File: src/rtl/shape_sequencer.sv
// Round-robin scheduler sharing one X/Y pulse pair between four shape generators.
// Optional RUN watchdog enabled by defining SHAPE_SEQ_WATCHDOG_EN.
module shape_sequencer #(
  parameter int DEB_CYCLES  = 50000,
  parameter int REPEAT      = 4,
  parameter int GAP_CYCLES  = 1000,
  parameter int WDOG_CYCLES = 16777215
) (
  input  logic       sysclk,
  input  logic       sysrst_n,
  input  logic [3:0] enable_sw,
  input  logic [3:0] gen_pulse_x,
  input  logic [3:0] gen_pulse_y,
  input  logic [3:0] gen_done,
  output logic [3:0] gen_start,
  output logic       pulse_x,
  output logic       pulse_y,
  output logic [1:0] active_sel,
  output logic       busy,
  output logic       timeout
);

  localparam int DW = $clog2(DEB_CYCLES + 1);
  localparam int PW = $clog2(REPEAT + 1);
  localparam int GW = $clog2(GAP_CYCLES + 1);
  localparam logic [DW-1:0] DEB_LAST  = DW'(DEB_CYCLES - 1);
  localparam logic [PW-1:0] PASS_LAST = PW'(REPEAT - 1);
  localparam logic [GW-1:0] GAP_LAST  = GW'(GAP_CYCLES - 1);

  typedef enum logic [1:0] {IDLE, START, RUN, GAP} state_t;

  state_t          state, state_n;
  logic [3:0]      sync1, sync2, cand, sw_q;
  logic [DW-1:0]   deb_cnt;
  logic            deb_hit;
  logic [1:0]      sel, last, pick;
  logic [PW-1:0]   pass_cnt;
  logic [GW-1:0]   gap_cnt;
  logic            sel_done, pick_now, wdog_expire;
  logic [3:0]      gen_start_d;
  logic            pulse_x_d, pulse_y_d;

  // The accepting update lands on the same edge the counter reaches DEB_CYCLES-1.
  assign deb_hit = (int'(deb_cnt) + 2 >= DEB_CYCLES);

  always_ff @(posedge sysclk or negedge sysrst_n) begin
    if (!sysrst_n) begin
      sync1   <= '0;
      sync2   <= '0;
      cand    <= '0;
      deb_cnt <= '0;
      sw_q    <= '0;
    end else begin
      sync1 <= enable_sw;
      sync2 <= sync1;
      if (sync2 != cand) begin
        cand    <= sync2;
        deb_cnt <= '0;
      end else begin
        if (deb_cnt != DEB_LAST) deb_cnt <= deb_cnt + 1'b1;
        if (deb_hit) sw_q <= cand;
      end
    end
  end

  // Later loop iterations override earlier ones, so last+1 has top priority.
  always_comb begin
    logic [1:0] idx;
    pick = last;
    for (int i = 4; i >= 1; i--) begin
      idx = last + 2'(i);
      if (sw_q[idx]) pick = idx;
    end
  end

  assign sel_done = gen_done[sel];

  always_comb begin
    state_n = state;
    case (state)
      IDLE:  if (|sw_q) state_n = START;
      START: state_n = RUN;
      RUN: begin
        if (sel_done)
          state_n = ((pass_cnt == PASS_LAST) || !sw_q[sel]) ? GAP : START;
        else if (wdog_expire)
          state_n = GAP;
      end
      GAP:   if (gap_cnt == GAP_LAST) state_n = (|sw_q) ? START : IDLE;
      default: state_n = IDLE;
    endcase
  end

  assign pick_now = ((state == IDLE) || (state == GAP)) && (state_n == START);

  always_ff @(posedge sysclk or negedge sysrst_n) begin
    if (!sysrst_n) begin
      state    <= IDLE;
      sel      <= 2'd0;
      last     <= 2'd3;
      pass_cnt <= '0;
      gap_cnt  <= '0;
    end else begin
      state   <= state_n;
      gap_cnt <= (state == GAP) ? gap_cnt + 1'b1 : '0;
      if (pick_now) begin
        sel      <= pick;
        last     <= pick;
        pass_cnt <= '0;
      end else if ((state == RUN) && (state_n == START)) begin
        pass_cnt <= pass_cnt + 1'b1;
      end
    end
  end

  always_comb begin
    gen_start_d = '0;
    if (state_n == START) gen_start_d = 4'b0001 << (pick_now ? pick : sel);
    pulse_x_d = (state == RUN) && gen_pulse_x[sel];
    pulse_y_d = (state == RUN) && gen_pulse_y[sel];
  end

  always_ff @(posedge sysclk or negedge sysrst_n) begin
    if (!sysrst_n) begin
      gen_start <= '0;
      pulse_x   <= 1'b0;
      pulse_y   <= 1'b0;
    end else begin
      gen_start <= gen_start_d;
      pulse_x   <= pulse_x_d;
      pulse_y   <= pulse_y_d;
    end
  end

  assign active_sel = sel;
  assign busy       = (state != IDLE);

`ifdef SHAPE_SEQ_WATCHDOG_EN
  localparam int WW = $clog2(WDOG_CYCLES + 1);
  localparam logic [WW-1:0] WDOG_LAST = WW'(WDOG_CYCLES - 1);

  logic [WW-1:0] wdog_cnt;
  logic          timeout_q;

  // A completed trace wins over an expiry landing on the same cycle.
  assign wdog_expire = (state == RUN) && !sel_done && (wdog_cnt == WDOG_LAST);

  always_ff @(posedge sysclk or negedge sysrst_n) begin
    if (!sysrst_n) begin
      wdog_cnt  <= '0;
      timeout_q <= 1'b0;
    end else begin
      if ((state == START) || sel_done) wdog_cnt <= '0;
      else if (state == RUN)            wdog_cnt <= wdog_cnt + 1'b1;
      if (wdog_expire) timeout_q <= 1'b1;
    end
  end

  assign timeout = timeout_q;
`else
  assign wdog_expire = 1'b0;
  assign timeout     = 1'b0;
`endif

endmodule

File: config.mk
export PLATFORM = ihp-sg13g2
export DESIGN_NAME = shape_sequencer
export DESIGN_NICKNAME = d
export VERILOG_FILES = /design/src/rtl/shape_sequencer.sv
export SDC_FILE = /design/constraint.sdc
export NUM_CORES = 1
export LEC_CHECK = 0
export ABC_CLOCK_PERIOD_IN_PS = 1700
export BUFFER_PORTS_ARGS = -buffer_cell sg13g2_buf_2
export CORE_UTILIZATION = 56
export CTS_BUF_LIST = sg13g2_buf_2 sg13g2_buf_4 sg13g2_buf_8
export DETAILED_ROUTE_END_ITERATION = 6
export GPL_TIMING_DRIVEN = 0
export PLACE_DENSITY_LB_ADDON = 0.25
export REMOVE_ABC_BUFFERS = 1
export SLEW_MARGIN = 20
export SYNTH_ARGS = -nofsm -noshare
export SYNTH_HDL_FRONTEND = slang
export SYNTH_SLANG_ARGS = --single-unit
export TNS_END_PERCENT = 100
File: constraint.sdc
create_clock -name sysclk -period 1.7 [get_ports sysclk]
set_input_delay 0.17 -clock sysclk [delete_from_list [all_inputs] [get_ports sysclk]]
set_output_delay 0.17 -clock sysclk [all_outputs]
set_load 0.05 [all_outputs]
File: ihp-sg13g2_excerpts/config.mk
# From ihp-sg13g2/config.mk (excerpt)
# A value set with ?= is a default, which the design's own settings replace.
export DONT_USE_CELLS += \
sg13g2_lgcp_1 \
sg13g2_sighold \
sg13g2_slgcp_1 \
sg13g2_dfrbp_2
export IO_PLACER_V ?= Metal2
export IO_PLACER_H ?= Metal3
export CORE_MARGIN ?= 17.5
export PLACE_DENSITY ?= 0.65
export MIN_ROUTING_LAYER    ?= Metal2
export MAX_ROUTING_LAYER    ?= Metal5
File: ihp-sg13g2_excerpts/tech.lef
# From ihp-sg13g2/lef/sg13g2_tech.lef (excerpt)
LAYER Metal2
  TYPE ROUTING ;
  DIRECTION VERTICAL ;
  PITCH 0.48 ;
  WIDTH 0.20 ;
END Metal2
LAYER Metal3
  TYPE ROUTING ;
  DIRECTION HORIZONTAL ;
  PITCH 0.42 ;
  WIDTH 0.20 ;
END Metal3
LAYER Metal4
  TYPE ROUTING ;
  DIRECTION VERTICAL ;
  PITCH 0.48 ;
  WIDTH 0.20 ;
END Metal4
LAYER Metal5
  TYPE ROUTING ;
  DIRECTION HORIZONTAL ;
  PITCH 0.42 ;
  WIDTH 0.20 ;
END Metal5
# From ihp-sg13g2/lef/sg13g2_stdcell.lef (excerpt)
SITE CoreSite
  CLASS CORE ;
  SIZE 0.48 BY 3.78 ;
END CoreSite
File: ihp-sg13g2_excerpts/setRC.tcl
# From ihp-sg13g2/setRC.tcl (excerpt)
# Resistance in kohm and capacitance in pF, per um of wire. Final timing uses extracted values instead.
set_layer_rc -layer Metal2 -resistance 2.53519E-03 -capacitance 1.69121E-04
set_layer_rc -layer Metal3 -resistance 1.54329E-03 -capacitance 1.82832E-04
set_layer_rc -layer Metal4 -resistance 6.31424E-04 -capacitance 1.66454E-04
set_layer_rc -layer Metal5 -resistance 6.84051E-04 -capacitance 8.57431E-05
set_wire_rc -signal -resistance 2.07259E-03 -capacitance 1.73072E-04
set_wire_rc -clock -resistance 2.48603E-03 -capacitance 1.44812E-04
File: ihp-sg13g2_excerpts/cells.lib
/* Excerpt of the cell library that the flow read, with its values unchanged. It holds, for a
   selection of cell families, the type with the most instances after synthesis (run 1). Some cells
   of the worst setup path after synthesis (run 1) are included. Delay tables are given for some
   arcs of that path, cut to the rows and columns near its slews and loads. Where several tables fit
   an arc's edges, the slowest sets its delay; tables that set no delay on this path are left out.
   Everything else is left out. */
/* ihp-sg13g2/lib/sg13g2_stdcell_typ_1p20V_25C.lib */
library (sg13g2_stdcell_typ_1p20V_25C) {
  delay_model : table_lookup;
  capacitive_load_unit (1,pf);
  leakage_power_unit : "1pW";
  time_unit : "1ns";
  voltage_unit : "1V";
  nom_temperature : 25;
  nom_voltage : 1.2;
  operating_conditions (sg13g2_stdcell_typ_1p20V_25C) {
    process : 1;
    temperature : 25;
    voltage : 1.2;
  }
  lu_table_template (TIMING_DELAY_7x7ds1) {
    variable_1 : input_net_transition;
    variable_2 : total_output_net_capacitance;
  }
  cell (sg13g2_buf_4) {
    area : 14.5152;
    pin (X) {
      direction : "output";
      function : "A";
      max_capacitance : 1.2;
      timing () {
        related_pin : "A";
        timing_sense : positive_unate;
        timing_type : combinational;
        cell_rise (TIMING_DELAY_7x7ds1) {
          index_1 ("0.174, 0.3294");
          index_2 ("0.001, 0.0936");
          values ( \
            "0.142069, 0.221334", \
            "0.186016, 0.270647" \
          );
        }
      }
    }
    pin (A) {
      direction : "input";
      capacitance : 0.00370215;
      rise_capacitance : 0.0038592;
      fall_capacitance : 0.00354511;
    }
  }
  cell (sg13g2_dfrbpq_1) {
    area : 48.9888;
    cell_leakage_power : 510.516;
    pin (Q) {
      direction : "output";
      function : "IQ";
      max_capacitance : 0.3;
      timing () {
        related_pin : "CLK";
        timing_sense : non_unate;
        timing_type : rising_edge;
        cell_rise (TIMING_DELAY_7x7ds1) {
          index_1 ("0.0186, 0.0966");
          index_2 ("0.039, 0.0648");
          values ( \
            "0.264872, 0.336742", \
            "0.303134, 0.374646" \
          );
        }
      }
    }
    pin (CLK) {
      direction : "input";
      capacitance : 0.00276968;
      rise_capacitance : 0.00296935;
      fall_capacitance : 0.00253673;
    }
    pin (D) {
      direction : "input";
      capacitance : 0.00141962;
      rise_capacitance : 0.00140953;
      fall_capacitance : 0.00142972;
    }
    pin (RESET_B) {
      direction : "input";
      capacitance : 0.00508666;
      rise_capacitance : 0.00509659;
      fall_capacitance : 0.00507838;
    }
    ff (IQ,IQN) {
      clear : "RESET_B'";
      clocked_on : "CLK";
      next_state : "D";
    }
  }
  cell (sg13g2_inv_1) {
    area : 5.4432;
    cell_leakage_power : 63.0032;
    pin (Y) {
      direction : "output";
      function : "!(A)";
      max_capacitance : 0.3;
    }
    pin (A) {
      direction : "input";
      capacitance : 0.00286745;
      rise_capacitance : 0.0029192;
      fall_capacitance : 0.00281571;
    }
  }
  cell (sg13g2_mux2_1) {
    area : 18.144;
    pin (X) {
      direction : "output";
      function : "(!S*A0)+(S*A1)";
      max_capacitance : 0.3;
      timing () {
        related_pin : "S";
        timing_sense : positive_unate;
        timing_type : combinational;
        when : "(!A0 * A1)";
        cell_rise (TIMING_DELAY_7x7ds1) {
          index_1 ("0.0186, 0.0966");
          index_2 ("0.001, 0.0234");
          values ( \
            "0.0808728, 0.150152", \
            "0.113414, 0.183284" \
          );
        }
      }
    }
    pin (A0) {
      direction : "input";
      capacitance : 0.00278055;
      rise_capacitance : 0.00282301;
      fall_capacitance : 0.00273808;
    }
    pin (A1) {
      direction : "input";
      capacitance : 0.00288461;
      rise_capacitance : 0.0029269;
      fall_capacitance : 0.00284232;
    }
    pin (S) {
      direction : "input";
      capacitance : 0.00505031;
      rise_capacitance : 0.00509659;
      fall_capacitance : 0.00500403;
    }
  }
  cell (sg13g2_nand2_1) {
    area : 7.2576;
    cell_leakage_power : 81.2456;
    pin (Y) {
      direction : "output";
      function : "!(A*B)";
      max_capacitance : 0.3;
    }
    pin (A) {
      direction : "input";
      capacitance : 0.00288593;
      rise_capacitance : 0.00292764;
      fall_capacitance : 0.00284422;
    }
    pin (B) {
      direction : "input";
      capacitance : 0.00297812;
      rise_capacitance : 0.00309603;
      fall_capacitance : 0.0028602;
    }
  }
  cell (sg13g2_nand3_1) {
    area : 9.072;
    pin (Y) {
      direction : "output";
      function : "!(A*B*C)";
      max_capacitance : 0.3;
      timing () {
        related_pin : "C";
        timing_sense : negative_unate;
        timing_type : combinational;
        cell_fall (TIMING_DELAY_7x7ds1) {
          index_1 ("0.0186, 0.0966");
          index_2 ("0.001, 0.0234, 0.039");
          values ( \
            "0.0571511, 0.192513, 0.285443", \
            "0.0828929, 0.223763, 0.317191" \
          );
        }
      }
    }
    pin (A) {
      direction : "input";
      capacitance : 0.00287977;
      rise_capacitance : 0.00291574;
      fall_capacitance : 0.0028438;
    }
    pin (B) {
      direction : "input";
      capacitance : 0.00300949;
      rise_capacitance : 0.00311491;
      fall_capacitance : 0.00290407;
    }
    pin (C) {
      direction : "input";
      capacitance : 0.00297917;
      rise_capacitance : 0.00310025;
      fall_capacitance : 0.00285809;
    }
  }
  cell (sg13g2_nor2_1) {
    area : 7.2576;
    cell_leakage_power : 82.9235;
    pin (Y) {
      direction : "output";
      function : "!(A+B)";
      max_capacitance : 0.3;
    }
    pin (A) {
      direction : "input";
      capacitance : 0.00304068;
      rise_capacitance : 0.00301218;
      fall_capacitance : 0.00306918;
    }
    pin (B) {
      direction : "input";
      capacitance : 0.00291906;
      rise_capacitance : 0.00299277;
      fall_capacitance : 0.00284534;
    }
  }
  cell (sg13g2_or2_2) {
    area : 10.8864;
    pin (X) {
      direction : "output";
      function : "(A+B)";
      max_capacitance : 0.6;
      timing () {
        related_pin : "B";
        timing_sense : positive_unate;
        timing_type : combinational;
        cell_fall (TIMING_DELAY_7x7ds1) {
          index_1 ("0.0186, 0.0966");
          index_2 ("0.001, 0.0468");
          values ( \
            "0.114227, 0.192783", \
            "0.148559, 0.22736" \
          );
        }
      }
    }
    pin (A) {
      direction : "input";
      capacitance : 0.00245609;
      rise_capacitance : 0.00244437;
      fall_capacitance : 0.00246782;
    }
    pin (B) {
      direction : "input";
      capacitance : 0.00228363;
      rise_capacitance : 0.00233603;
      fall_capacitance : 0.00223122;
    }
  }
  cell (sg13g2_xor2_1) {
    area : 14.5152;
    cell_leakage_power : 184.817;
    pin (X) {
      direction : "output";
      function : "(A^B)";
      max_capacitance : 0.3;
    }
    pin (A) {
      direction : "input";
      capacitance : 0.00574527;
      rise_capacitance : 0.00581365;
      fall_capacitance : 0.00567688;
    }
    pin (B) {
      direction : "input";
      capacitance : 0.00513561;
      rise_capacitance : 0.00521677;
      fall_capacitance : 0.00505445;
    }
  }
}
Word level (Yosys, flattened, before mapping)
Index checks and enable logic that the tools add are counted.

operators by class
  shift-type cells = 1
  div/mod/pow operators = 0
  multipliers = 0
  reduce and logical (&&, ||, !) cells = 13
  add/subtract/negate cells = 7
  magnitude comparators = 5
  multiplexer cells = 30
  bitwise operators = 1
  eq/ne operators = 8

operators with widths
  operator               count
  $mux 16                2
  $add 16x2->17 const B  1
  $ge 17x16->1 const B   1
  $add 16x1->16 const B  1
  $mux 2                 8
  $ne 16x16->1 const B   1
  $bmux 1 s2             7
  $lt 2x3->1 const B     4
  $add 10x1->10 const B  1
  $eq 10x10->1 const B   1
  $mux 10                1
  $mux 1                 8
  $pmux 2 s4             1
  $mux 3                 2
  $reduce_bool 2->1      3
  $add 2x2->2 const B    2
  $eq 2x1->1 const B     2
  $eq 2x2->1 const B     2
  $logic_and 1x1->1      4
  $mux 4                 1
  $ne 4x4->1             1
  $reduce_or 4->1        1
  $shl 1x2->4 const A    1
  $add 3x1->3 const B    1
  7 further kinds        8

storage, ports and cells
  RAM bits = 0
  bits in read-only memories = 0
  word-level logic and storage cells = 78
  memories = 0
  latch bits = 0
  flip-flop bits (word level) = 57
  output and inout bits = 10

Longest topological paths before layout
Gate-level depths: netlist (run 1).

  depth after elaboration = 12
  gate-level depth with buffers = 7
  mapped depth without buffers = 6

Least setup slack after synthesis (run 1)
No wires, ideal clock.

  kind = register to register
  start point = register sel[1], in the netlist active_sel[1]
  end point = register pass_cnt[1]
  library setup time = 0.128 ns
  path slack = 0.367 ns
  cell stages (with the launch flop) = 8
  period minus slack after synthesis = 1.333 ns
  arrival time = 1.204 ns
  cells stage by stage = dfrbpq_1 > buf_4 > mux2_1 > nand3_1 > and3_2 > nand3b_1 > or2_2 > o21ai_1

between the ends
  word-level cells in the longest chain between the ends = 10

ends and longest elaborated chain
  what                                         RTL line  text
  from (decl)                                  36        logic [1:0] sel, last, pick;
  from (signal assigned)                       107       sel <= pick;
  $bmux 1 s2                                   85        state_n = ((pass_cnt == PASS_LAST) || !sw_q[sel]) ? GAP : START;
  $mux 1 (implied by the code)                 85
  $logic_not 1->1                              85
  $logic_or 1x1->1                             85
  $mux 2                                       85
  $mux 2 *                                     84        if (sel_done)
  $pmux 2 s4 *                                 80        case (state)
  $eq 2x1->1 *                                 94, 110
  $logic_and 1x1->1, on equally long branches  94, 110
  $mux 3 or $reduce_bool 2->1 (tied branches)  -
  to (signal assigned)                         111       pass_cnt <= pass_cnt + 1'b1;
  to (decl)                                    37        logic [PW-1:0] pass_cnt;

Every way passes the cells marked *; elsewhere a longest branch is shown, timed or not. The select of a mux whose other input is x is not followed.
A chain may end at the register's enable or synchronous reset.

Final worst setup path (run 1)
  start point = register cand[3]
  end point = register sw_q[3]

between the ends
  word-level cells in the longest chain between the ends = 3

ends and longest elaborated chain
  what                               RTL line  text
  from (decl)                        33        logic [3:0] sync1, sync2, cand, sw_q;
  from (signal assigned)             57        cand <= sync2;
  $ne 4x4->1                         56        if (sync2 != cand) begin
  $not 1->1 (no source line)         -
  $reduce_and 2->1 (no source line)  -
  to (signal assigned)               61        if (deb_hit) sw_q <= cand;
  to (decl)                          33

Parallel ways exist; a longest one is shown, timed or not.

Cells and area after synthesis (run 1), for the excerpt's cell types
cells by type
  cell              count  area of all instances (µm²)
  dfrbpq_1          57     2792.4
  nor2_1            38     275.8
  nand2_1           19     137.9
  nand3_1           18     163.3
  xor2_1            14     203.2
  inv_1             14     76.2
  mux2_1            7      127.0
  buf_4             1      14.5
  or2_2             1      10.9
  other types (25)  122    1344.3
  total             291    5145.4

Slew, load and delay along the worst setup path after synthesis (run 1)
No wires, ideal clock.

start of the path
  kind = register to register
  launch clock arrival = 0.0000 ns

arcs
  cell      arc     edges       input transition (ns)  fanout  load (pF)  arc delay (ns)  arrival at the output (ns)
  dfrbpq_1  CLK->Q  rise->rise  0.0000                 2       0.0539     0.2972          0.2972
  buf_4     A->X    rise->rise  0.2252                 10      0.0395     0.1902          0.4874
  mux2_1    S->X    rise->rise  0.0632                 3       0.0092     0.1249          0.6123
  nand3_1   C->Y    rise->fall  0.0540                 2       0.0052     0.0947          0.7070
  and3_2    B->X    fall->fall  0.1049                 6       0.0154     0.1425          0.8495
  nand3b_1  A_N->Y  fall->fall  0.0414                 2       0.0052     0.1111          0.9606
  or2_2     B->X    fall->fall  0.0725                 5       0.0150     0.1621          1.1227
  o21ai_1   A1->Y   fall->rise  0.0514                 1       0.0014     0.0817          1.2044

end of the path
  arrival time = 1.2044 ns
  data required time = 1.5716 ns
  path slack = 0.3672 ns

==> metrics.md, run 1 <==
| Metric | Value |
|---|---|
| Reg2reg start | `cand[3]` |
| Core area | `0.00867 sq mm` |
| Metal3 wire len | `3.47 mm` |
| Post-CTS Setup Bufs | `0` |
| Worst-path clk slew | `30 ps` |
| Initial DRC count | `137` |
| Post-synth top area share | `54.3%` |
| Hold path start | `gen_pulse_x[0]` |
| Floorplan row count | `24` |
| TritonCTS clock tree | `done` |
| Placer Congestion | `0.507` |
| Final net count | `365` |
| CTS Buffer Depth | `2` |
| Switching power | `0.424 mW` |
| Syn. warnings | `1` |
| Worst-margin pin slew | `360 ps` |
| Maxcap violations | `0` |
| Die width | `131 um` |
| Tightest Hold Check Type | `in2reg` |
| First-pass GRT wire length | `13.4 mm` |
| TAP cells | `0` |
| Ratio of final minimum period to clock period | `82.2%` |
| Post-Syn Area | `0.00515 sq mm` |
| Wirelength per Cell | `22.5 um` |
| H-tree depth | `4` |
| Vias in the first global route | `2236` |
| Post-route ant nets | `0` |
| Area of the multi-input gates | `0.00211 sq mm` |
| Startpoint Class | `register` |
| Crit path kind | `reg2reg` |
| Filler cells | `406` |
| Port Buffer Count | `26` |
| Largest net degree at the start of global routing | `17` |
| Sequential fraction of the synthesis area | `54.3%` |
| Clock sink count | `57` |
| Die Area | `0.0171 sq mm` |
| Highest routed metal layer | `Metal4` |
| Reg2reg setup slack | `300 ps` |
| Post-CTS Resized | `0` |
| RSZ-0062 raised after global routing | `no` |
| Initial Util | `59.4%` |
| PnR Total Power | `2.96 mW` |
| WP data arrival | `1610 ps` |
| I/O pin total | `28` |
| Via count | `2133` |
| Comb power frac | `2.0%` |
| Metal2 Routed Length | `4.30 mm` |
| DP HPWL | `5.76 mm` |
| Total gr overflow | `0` |
| DR pass1 iterations | `4` |
| Top-count cell post-synth | `dfrbpq_1` |
| Post-synth cell types | `34` |
| CP endpoint kind | `register` |
| Slew margin rel. | `85.6%` |
| Status | `finished, violations left` |
| Antenna violations before repair | `0` |
| Residual DRC count | `0` |
| Final setup fails | `0` |
| Clk pwr share | `37.3%` |
| TNS Setup | `0 ps` |
| Crit path launch | `cand[3]` |
| Syn_area_per_cell | `17.7 sq um` |
| Final cell count without fillers | `352` |
| Slew Viols, Final | `0` |
| Ranking of synthesized cells by area | `dfrbpq_1 54%, nor2_1 5.4%, xor2_1 3.9%` |
| Chip height | `131 um` |
| Failing checks | `max-fanout violations` |
| Worst EP required | `1910 ps` |
| Min cycle time layout | `1400 ps` |
| Register Area | `0.00279 sq mm` |
| Hold_buf cts | `4` |
| Syn-to-layout area delta | `14.0%` |
| Total CTS buffers | `17` |
| Switching Fraction | `14.3%` |
| Internal | `2.54 mW` |
| Peak VDD IR | `0.00553 V` |
| Final Skew | `4.38 ps` |
| Clk Latency, worst-skew pair | `330 ps` |
| Leak pwr | `211 nW` |
| Seq cells post-synth | `57` |
| Share of post-route cells with drive strength above 1 | `13.4%` |
| Dpl cells | `324` |
| CP Max Fanout | `7` |
| Sequential power share | `60.7%` |
| Total wire length | `7.90 mm` |
| Pwr/cell area | `505 mW/mm^2` |
| Total GRT Usage | `6.86%` |
| Post-synth top cells | `57 x dfrbpq_1, 38 x nor2_1, 19 x nand2_1` |
| Synth Instances | `291` |
| Area leader, netlist | `dfrbpq_1` |
| Root Driver | `buf_4` |
| DR WL Metal4 | `137 um` |
| FMAX | `716 MHz` |
| Vias per cell | `6.06` |
| Max-fanout violation count | `1` |
| Final Hold Violating Endpoints | `0` |
| Most used DFF post-synth | `dfrbpq_1` |
| ANT cells | `0` |
-- worst paths after layout --
check / to / cells after the start
min in group asynchronous: pulse_x / 2
hold reg to reg: sync2[3] / 0
setup / recovery: sw_q[3] / 7
hold / removal: pulse_x / 3
setup reg to reg: sw_q[3] / 7
max in group asynchronous: active_sel[1] / 4
-- registers in the layout (all words and copies together), names as in the netlist, 3 cells and up --
name / flops
gen_start: 4
deb_cnt: 16
sync2: 4
sw_q: 4
pass_cnt: 3
gap_cnt: 10
cand: 4
sync1: 4
-- cell type report --
type	count	area share, %
Tie cell	1	0.124
Sequential cell	57	47.6
Inverter	14	1.30
Multi-Input combinational cell	206	36.0
Clock buffer	17	6.68
Clock inverter	7	0.650
Timing Repair Buffer	50	7.61
-- placed cells by master (no fill, tap or decap), types with 11 or more instances in the layout --
master	synthesis	routed
a21oi_1	13	13
buf_1	9	20
buf_2	1	26
buf_8	1	16
dfrbpq_1	57	57
inv_1	14	21
nand2_1	19	19
nand3_1	18	18
nor2_1	38	38
nor3_1	13	13
o21ai_1	13	13
xnor2_1	11	11
xor2_1	14	14
-- critical path: stages, from the launching register on --
cell      delay, ps
dfrbpq_1        190
xnor2_1         100
nand4_1         180
buf_1           180
inv_1            90
nand3_1          90
a21oi_1         240
mux2_1          220
-- power by group through the flow --
| stage | Sequential, mW | Combinational (mW) | Clock [mW] |
|---|---|---|---|
| 2_1_floorplan | 1.81 | 0.0148 | 0 |
| 4_1_cts | 1.80 | 0.0595 | 1.13 |
| 5_1_grt | 1.80 | 0.0651 | 1.19 |
| 3_3_place_gp | 1.81 | 0.0453 | 0 |
| 3_5_place_dp | 1.81 | 0.0534 | 0 |
| 6_report | 1.80 | 0.0588 | 1.11 |
-- per-stage QoR --
step           area, sq um  utilization [%]  hold slack [ps]  setup slack, ps
3_5_place_dp          5370             62.0              188              297
2_1_floorplan         4990                -              184              268
6_report              5860             67.7              182              303
5_1_grt               5860             67.7              167              138
4_1_cts               5860             67.7              177              286
3_3_place_gp          5220             60.3              184             -145
-- cell families (layout without fill, tap and decap cells) --
| kind of cell | count (synthesis) | after routing | share of synthesized area [%] |
|---|---|---|---|
| XOR/XNOR | 25 | 25 | 7.05 |
| AO/OA/AOI/OAI | 33 | 33 | 6.17 |
| other | 1 | 1 | 0.141 |
| multiplexers | 9 | 9 | 3.95 |
| buffers and inverters | 27 | 88 | 4.55 |
| flip-flops | 57 | 57 | 54.3 |
| AND/OR/NAND/NOR | 139 | 139 | 23.9 |
-- metal layers --
layer | vias up | GRT usage (%)
Metal3 | 27 | 10.9
Metal2 | 952 | 17.1
Metal1 | 1154 | -
Metal5 | - | 0
Metal4 | 0 | 0.192
No activity file was read; power rests on OpenSTA's default activity.
==> run 2, diff against run 1 <==
ABC_CLOCK_PERIOD_IN_PS = 1100   (was 1700)
CORE_UTILIZATION = 54   (was 56)
clock period = 1.1 ns   (was 1.7 ns; I/O delays follow)
==> run 2 against run 1 <==
Sequential cell count stayed put. Register-to-register slack worse by 500 ps. Core utilization rose by 3.6 points. Sequential power is 55% higher. Critical path depth increased by 2. The run ends with max-fanout violations, negative setup slack unresolved. Setup slack got worse by 500 ps. Clock skew shrank 1.3 ps. Combinational power up 70%. Via count is 19% higher. Die area is 2.7% higher. Final cell count increased by 18%.
==> metrics.md, run 2 (same netlist as run 1, synthesis figures left out) <==
| Metric | Value |
|---|---|
| Wirelength per Cell | `23.5 um` |
| Initial DRC count | `172` |
| TNS Setup | `-1880 ps` |
| Die Area | `0.0176 sq mm` |
| Internal | `3.93 mW` |
| Final net count | `427` |
| Clk Latency, worst-skew pair | `330 ps` |
| Die width | `133 um` |
| Antenna violations before repair | `0` |
| Slew margin rel. | `85.4%` |
| Slowest-stage cell, CP | `dfrbpq_2` |
| Max incr delay on CP | `190 ps` |
| Largest register FFs | `16` |
| Worst EP required | `1300 ps` |
| Tightest Hold Check Type | `in2reg` |
| Crit path kind | `reg2reg` |
| WHS Path Cells | `3` |
| CTS Buffer Depth | `2` |
| Most flops, register | `deb_cnt` |
| Clk pwr share | `37.5%` |
| Switching Fraction | `14.7%` |
| Vias in the first global route | `2347` |
| Final Hold Violating Endpoints | `0` |
| Total wire length | `9.71 mm` |
| Failing checks | `max-fanout violations, negative setup slack` |
| Reg2reg setup slack | `-190 ps` |
| ANT cells | `0` |
| Largest net degree at the start of global routing | `17` |
| Final Skew | `3.04 ps` |
| Clock sink count | `57` |
| Max-fanout violation count | `1` |
| Port Buffer Count | `26` |
| Peak VDD IR | `0.00514 V` |
| First-pass GRT wire length | `14.9 mm` |
| Leak pwr | `215 nW` |
| Cell chain of the critical path | `buf_8 -> xor2_1 -> buf_2 -> or2_1 -> and3_2 -> buf_1 -> nand2b_2 -> nand3b_1 -> a22oi_1` |
| Worst-case reg-to-reg path depth | `9` |
| Hold path start | `gen_pulse_y[0]` |
| Status | `finished, violations left` |
| Crit path buf inv count | `3` |
| DR pass1 iterations | `4` |
| Via count | `2545` |
| Slew Viols, Final | `0` |
| Syn-to-layout area delta | `26.9%` |
| Floorplan row count | `25` |
| Total GRT Usage | `7.63%` |
| CP Max Fanout | `4` |
| Maxcap violations | `0` |
| FMAX | `774 MHz` |
| Vias per cell | `6.15` |
| FF-to-FF End | `last[1]` |
| Post-layout util | `71.3%` |
| Most common cell after layout, fill and taps aside | `buf_1` |
| Total CTS buffers | `17` |
| DP HPWL | `5.71 mm` |
| Pwr/cell area | `707 mW/mm^2` |
| Sequential power share | `60.4%` |
| Switching power | `0.680 mW` |
| Reg2reg start | `state[0]` |
| RSZ-0062 raised after global routing | `yes` |
| WP data arrival | `1490 ps` |
| Most frequent cells in the layout | `72 x buf_1, 37 x dfrbpq_1, 36 x nor2_1` |
| Residual DRC count | `0` |
| Placed cell area | `0.00538 sq mm` |
| Startpoint Class | `register` |
| CP endpoint kind | `register` |
| Min cycle time layout | `1290 ps` |
| Worst-path clk slew | `30 ps` |
| Core area | `0.00916 sq mm` |
| Biggest regs | `deb_cnt (16), gap_cnt (10)` |
| Worst-margin pin slew | `367 ps` |
| H-tree depth | `4` |
| Total gr overflow | `0` |
| TritonCTS clock tree | `done` |
| TAP cells | `0` |
| Root Driver | `buf_4` |
| Largest delay share family, worst path | `simple AND/OR/NAND/NOR gates` |
| Final setup fails | `18` |
| Post-route ant nets | `0` |
| I/O pin total | `28` |
| Share of post-route cells with drive strength above 1 | `22.9%` |
| Final WS setup | `-193 ps` |
| Initial Util | `56.2%` |
| Comb power frac | `2.2%` |
| Filler cells | `381` |
| Chip height | `133 um` |
| Final Cell Area | `0.00653 sq mm` |
| Worst hold endpoint | `pulse_y` |
| Place WS | `-454 ps` |
| Placer Congestion | `0.459` |
| Ratio of final minimum period to clock period | `117%` |
## run 2: changes by cell type in the layout (fill, tap and decap cells not counted), moves of 4 or more
cell      change
buf_1        +52
a21oi_1       -4
buf_2         +6
buf_8         +4
dfrbpq_2     +20
dfrbpq_1     -20
a21oi_2       +4
## run 2: final cells by class
class | count | area, sq um | share of cell area, %
timing repair buffer | 112 | 973 | 14.9
inverter | 14 | 83.5 | 1.28
multi-input combinational | 206 | 2210 | 33.8
tie | 1 | 7.26 | 0.111
clock inverter | 7 | 38.1 | 0.583
clock buffer | 17 | 392 | 6.00
sequential | 57 | 2830 | 43.3
## run 2: worst max path at each step
stage                  start          end  slack (ps)  depth (start not counted)
floorplan           sync2[0]      sw_q[1]        -330                          6
global placement     cand[3]      sw_q[2]        -770                          6
detailed placement   cand[0]      sw_q[2]        -450                          8
CTS                 state[0]  pass_cnt[1]        -140                          8
global route        state[1]  pass_cnt[1]        -240                          7
finish              state[0]      last[1]        -190                          9
## run 2: power groups by stage
| stage | clock [mW] | combinational [mW] | sequential [mW] |
|---|---|---|---|
| 2_1_floorplan | 0 | 0.0229 | 2.80 |
| 3_3_place_gp | 0 | 0.0703 | 2.80 |
| 3_5_place_dp | 0 | 0.0830 | 2.80 |
| 4_1_cts | 1.74 | 0.102 | 2.78 |
| 5_1_grt | 1.87 | 0.109 | 2.79 |
| 6_report | 1.73 | 0.0999 | 2.79 |
## run 2: metal layers
layer   track usage [%]  wire length (um)  vias to the layer above  part of all wire, %
Metal5                0                 0                        -                    0
Metal4                0               906                        0                  9.3
Metal3             10.6              3540                      138                   36
Metal2             21.4              5270                     1130                   54
Metal1                -                 -                     1277                    -
## run 2: through the flow
step                instances  total power, mW  hold WS, ps
floorplan                 278             2.83          142
global placement          304             2.87          186
detailed placement        325             2.89          186
CTS                       387             4.63         99.8
global route              414             4.76         76.1
finish                    414             4.62          111
## run 2: worst register-to-register path, stage by stage, from the launching register on
cell      delay, ps
dfrbpq_2        190
buf_8            80
xor2_1          110
buf_2           100
or2_1           130
and3_2          120
buf_1            80
nand2b_2        130
nand3b_1        120
a22oi_1         110
## run 2: timing repair
item | CTS | global route
endpoints found under the hold margin | 4 | 0
setup buffers | 34 | 30
resized for setup | 37 | 24
endpoints found under the setup margin | 29 | 31
pin swaps | 15 | 29
hold buffers | 4 | 0
==> run 3, diff against run 2 <==
ABC_AREA = 1   (was unset)
REMOVE_ABC_BUFFERS = unset   (was 1)
==> run 3 against run 2 <==
Clock skew rose by 0.95 ps. The run still ends with max-fanout violations, negative setup slack unresolved. Critical path depth is 2 higher. Via count up 7.1%. Sequential share of layout area fell by 2.6 points. Register-to-register slack gained 40 ps. Wire length rose by 0.47%. Largest power group unchanged. Synthesized cell count up 19%. Highest routed layer is now Metal5. Cell area rose by 5.7%. Combinational power up 16%.
==> metrics.md, run 3 <==
| Metric | Value |
|---|---|
| Comb power frac | `2.4%` |
| FMAX | `798 MHz` |
| Worst hold endpoint | `pulse_x` |
| Place WS | `-351 ps` |
| Crit path kind | `reg2reg` |
| Final setup fails | `25` |
| Filler cells | `403` |
| Antenna violations before repair | `0` |
| Vias per cell | `5.63` |
| H-tree depth | `4` |
| Top-count cell post-synth | `nand2_1` |
| Most used DFF post-synth | `dfrbpq_1` |
| Most frequent CP cell | `nand3_1` |
| Sequential fraction of the synthesis area | `53.3%` |
| Maxcap violations | `0` |
| Area leader, netlist | `dfrbpq_1` |
| Share of post-route cells with drive strength above 1 | `31.4%` |
| Most common cell after layout, fill and taps aside | `buf_1` |
| TritonCTS clock tree | `done` |
| Final Cell Area | `0.00690 sq mm` |
| Reg2reg start | `active_sel[0]` |
| Syn nets | `365` |
| FF-to-FF End | `gen_start[0]` |
| Metal2 usage | `21.6%` |
| Switching Fraction | `15.1%` |
| Syn_area_per_cell | `15.1 sq um` |
| Die width | `133 um` |
| Final Hold Violating Endpoints | `0` |
| Metal3 usage | `10.4%` |
| Sequential power share | `57.9%` |
| Worst-case reg-to-reg path depth | `11` |
| Internal | `4.08 mW` |
| Total GRT Usage | `7.65%` |
| Slew Viols, Final | `0` |
| Via count | `2725` |
| CP Max Fanout | `5` |
| TAP cells | `0` |
| I/O pin total | `28` |
| Wirelength per Cell | `20.2 um` |
| Total CTS buffers | `17` |
| Core area | `0.00925 sq mm` |
| Max-fanout violation count | `1` |
| RSZ-0062 raised after global routing | `yes` |
| Status | `finished, violations left` |
| Largest net degree at the start of global routing | `17` |
| Worst-path clk slew | `30 ps` |
| TNS Setup | `-2290 ps` |
| Ranking of synthesized cells by area | `dfrbpq_1 53%, nand2_1 8.7%, nor2_1 5.7%` |
| Final Skew | `3.99 ps` |
| GRT busiest layer | `Metal2` |
| Port Buffer Count | `26` |
| Most frequent cells in the layout | `68 x buf_1, 46 x dfrbpq_1, 41 x buf_2` |
| Worst-margin pin slew | `246 ps` |
| Ratio of final minimum period to clock period | `114%` |
| Cell chain of the critical path | `buf_8 -> inv_8 -> nand2_2 -> nand3_1 -> nand3_1 -> nor2b_2 -> nor3_2 -> buf_2 -> nand2_2 -> nand3_1 -> nor2b_1` |
| Switching power | `0.726 mW` |
| Grt Metal4 use | `0%` |
| Placed cell area | `0.00558 sq mm` |
| Failing checks | `max-fanout violations, negative setup slack` |
| Pwr/cell area | `696 mW/mm^2` |
| Max incr delay on CP | `220 ps` |
| Post-Syn Area | `0.00524 sq mm` |
| Syn. warnings | `1` |
| WHS Path Cells | `4` |
| Syn-to-layout area delta | `31.8%` |
| Post-synth top area share | `53.3%` |
| Placer Congestion | `0.457` |
| CTS Buffer Depth | `2` |
| Clk pwr share | `39.7%` |
| Largest register FFs | `16` |
| Clk Latency, worst-skew pair | `330 ps` |
| CP endpoint kind | `register` |
| Root Driver | `buf_4` |
| Reg2reg setup slack | `-150 ps` |
| Biggest regs | `deb_cnt (16), gap_cnt (10)` |
| Total gr overflow | `0` |
| Total wire length | `9.76 mm` |
| Worst EP required | `1310 ps` |
| Slew margin rel. | `90.2%` |
| Peak VDD IR | `0.00995 V` |
| Clock sink count | `57` |
| Chip height | `133 um` |
| DR pass1 iterations | `4` |
| Leak pwr | `195 nW` |
| Post-synth top cells | `63 x nand2_1, 57 x dfrbpq_1, 41 x inv_1, 41 x nor2_1` |
| Final WS setup | `-153 ps` |
| Most flops, register | `deb_cnt` |
| WP data arrival | `1470 ps` |
| First-pass GRT wire length | `15.3 mm` |
| Vias in the first global route | `2566` |
| Seq cells post-synth | `57` |
| DP HPWL | `6.10 mm` |
| Die Area | `0.0178 sq mm` |
| Initial Util | `56.6%` |
| Post-synth cell types | `30` |
| Min cycle time layout | `1250 ps` |
| ANT cells | `0` |
| Residual DRC count | `0` |
| Floorplan row count | `25` |
| Post-route ant nets | `0` |
| Startpoint Class | `register` |
| Initial DRC count | `148` |
| Final hold slack | `54.6 ps` |
| Tightest Hold Check Type | `in2reg` |
| Hold path start | `gen_pulse_x[1]` |
| Synth Instances | `347` |
| Slowest-stage cell, CP | `dfrbpq_2` |
| Final net count | `489` |
run 3: cell types whose count changed in the layout (fill, tap and decap cells not counted), moves of 11 or more:
cell	delta
nand2_1	+21
xor2_1	-11
nand2_2	+31
inv_1	+21
run 3: cell type report:
class                           instances  area, sq um  share of cell area, %
Inverter                               44          281                   4.07
Timing Repair Buffer                  106          943                   13.7
Tie cell                                1         7.26                  0.105
Clock buffer                           25          464                   6.73
Clock inverter                          7         38.1                  0.552
Buffer                                  8         76.2                   1.10
Multi-Input combinational cell        236         2280                   33.0
Sequential cell                        57         2810                   40.7
run 3: kinds of logic after synthesis:
group | count (synthesis) | synth area share, %
buf+inv | 53 | 7.17
flops | 57 | 53.3
compound gates | 31 | 5.40
other cells | 1 | 0.139
xor+xnor | 6 | 1.66
simple gates | 199 | 32.3
run 3: metrics by stage:
| stage | utilization, % | std cells | power [mW] |
|---|---|---|---|
| floorplan | - | 347 | 2.83 |
| global placement | 59.3 | 373 | 2.88 |
| detailed placement | 60.3 | 386 | 2.90 |
| CTS | 72.0 | 466 | 4.81 |
| global route | 74.6 | 484 | 4.94 |
| finish | 74.6 | 484 | 4.80 |
run 3: what timing repair did:
| item | CTS | global route |
|---|---|---|
| hold buffers | 6 | 0 |
| pin swaps | 14 | 29 |
| setup buffers | 43 | 30 |
| endpoints found under the setup margin | 33 | 36 |
| resized for setup | 42 | 41 |
| cloned | 0 | 0 |
| endpoints found under the hold margin | 6 | 0 |
run 3: critical path: cells and delay by family, from the launching register on:
kind,cells,cell delay [ps]
and+or+nand+nor,8,650
buffers and inverters,3,260
DFF,1,220
run 3: worst max path at each step:
stage	from	depth (start not counted)	end	slack [ps]
after floorplan	active_sel[0]	10	gen_start[0]	-70
after CTS	active_sel[0]	12	gen_start[0]	-180
after global placement	active_sel[0]	10	gen_start[1]	-130
after detailed placement	active_sel[0]	11	gen_start[0]	-350
after global routing	deb_cnt[2]	12	sw_q[0]	-250
final	active_sel[0]	11	gen_start[0]	-150
run 3: power by group through the flow:
stage	combinational [mW]	clock (mW)	sequential (mW)
floorplan	0.0308	0	2.80
global placement	0.0805	0	2.80
detailed placement	0.0913	0	2.80
CTS	0.108	1.92	2.78
global route	0.128	2.03	2.78
finish	0.116	1.91	2.78
run 3: per-layer routing:
layer	wire length (um)	up-vias
Metal5	6	-
Metal4	402	2
Metal3	3660	90
Metal2	5690	1216
Metal1	-	1417
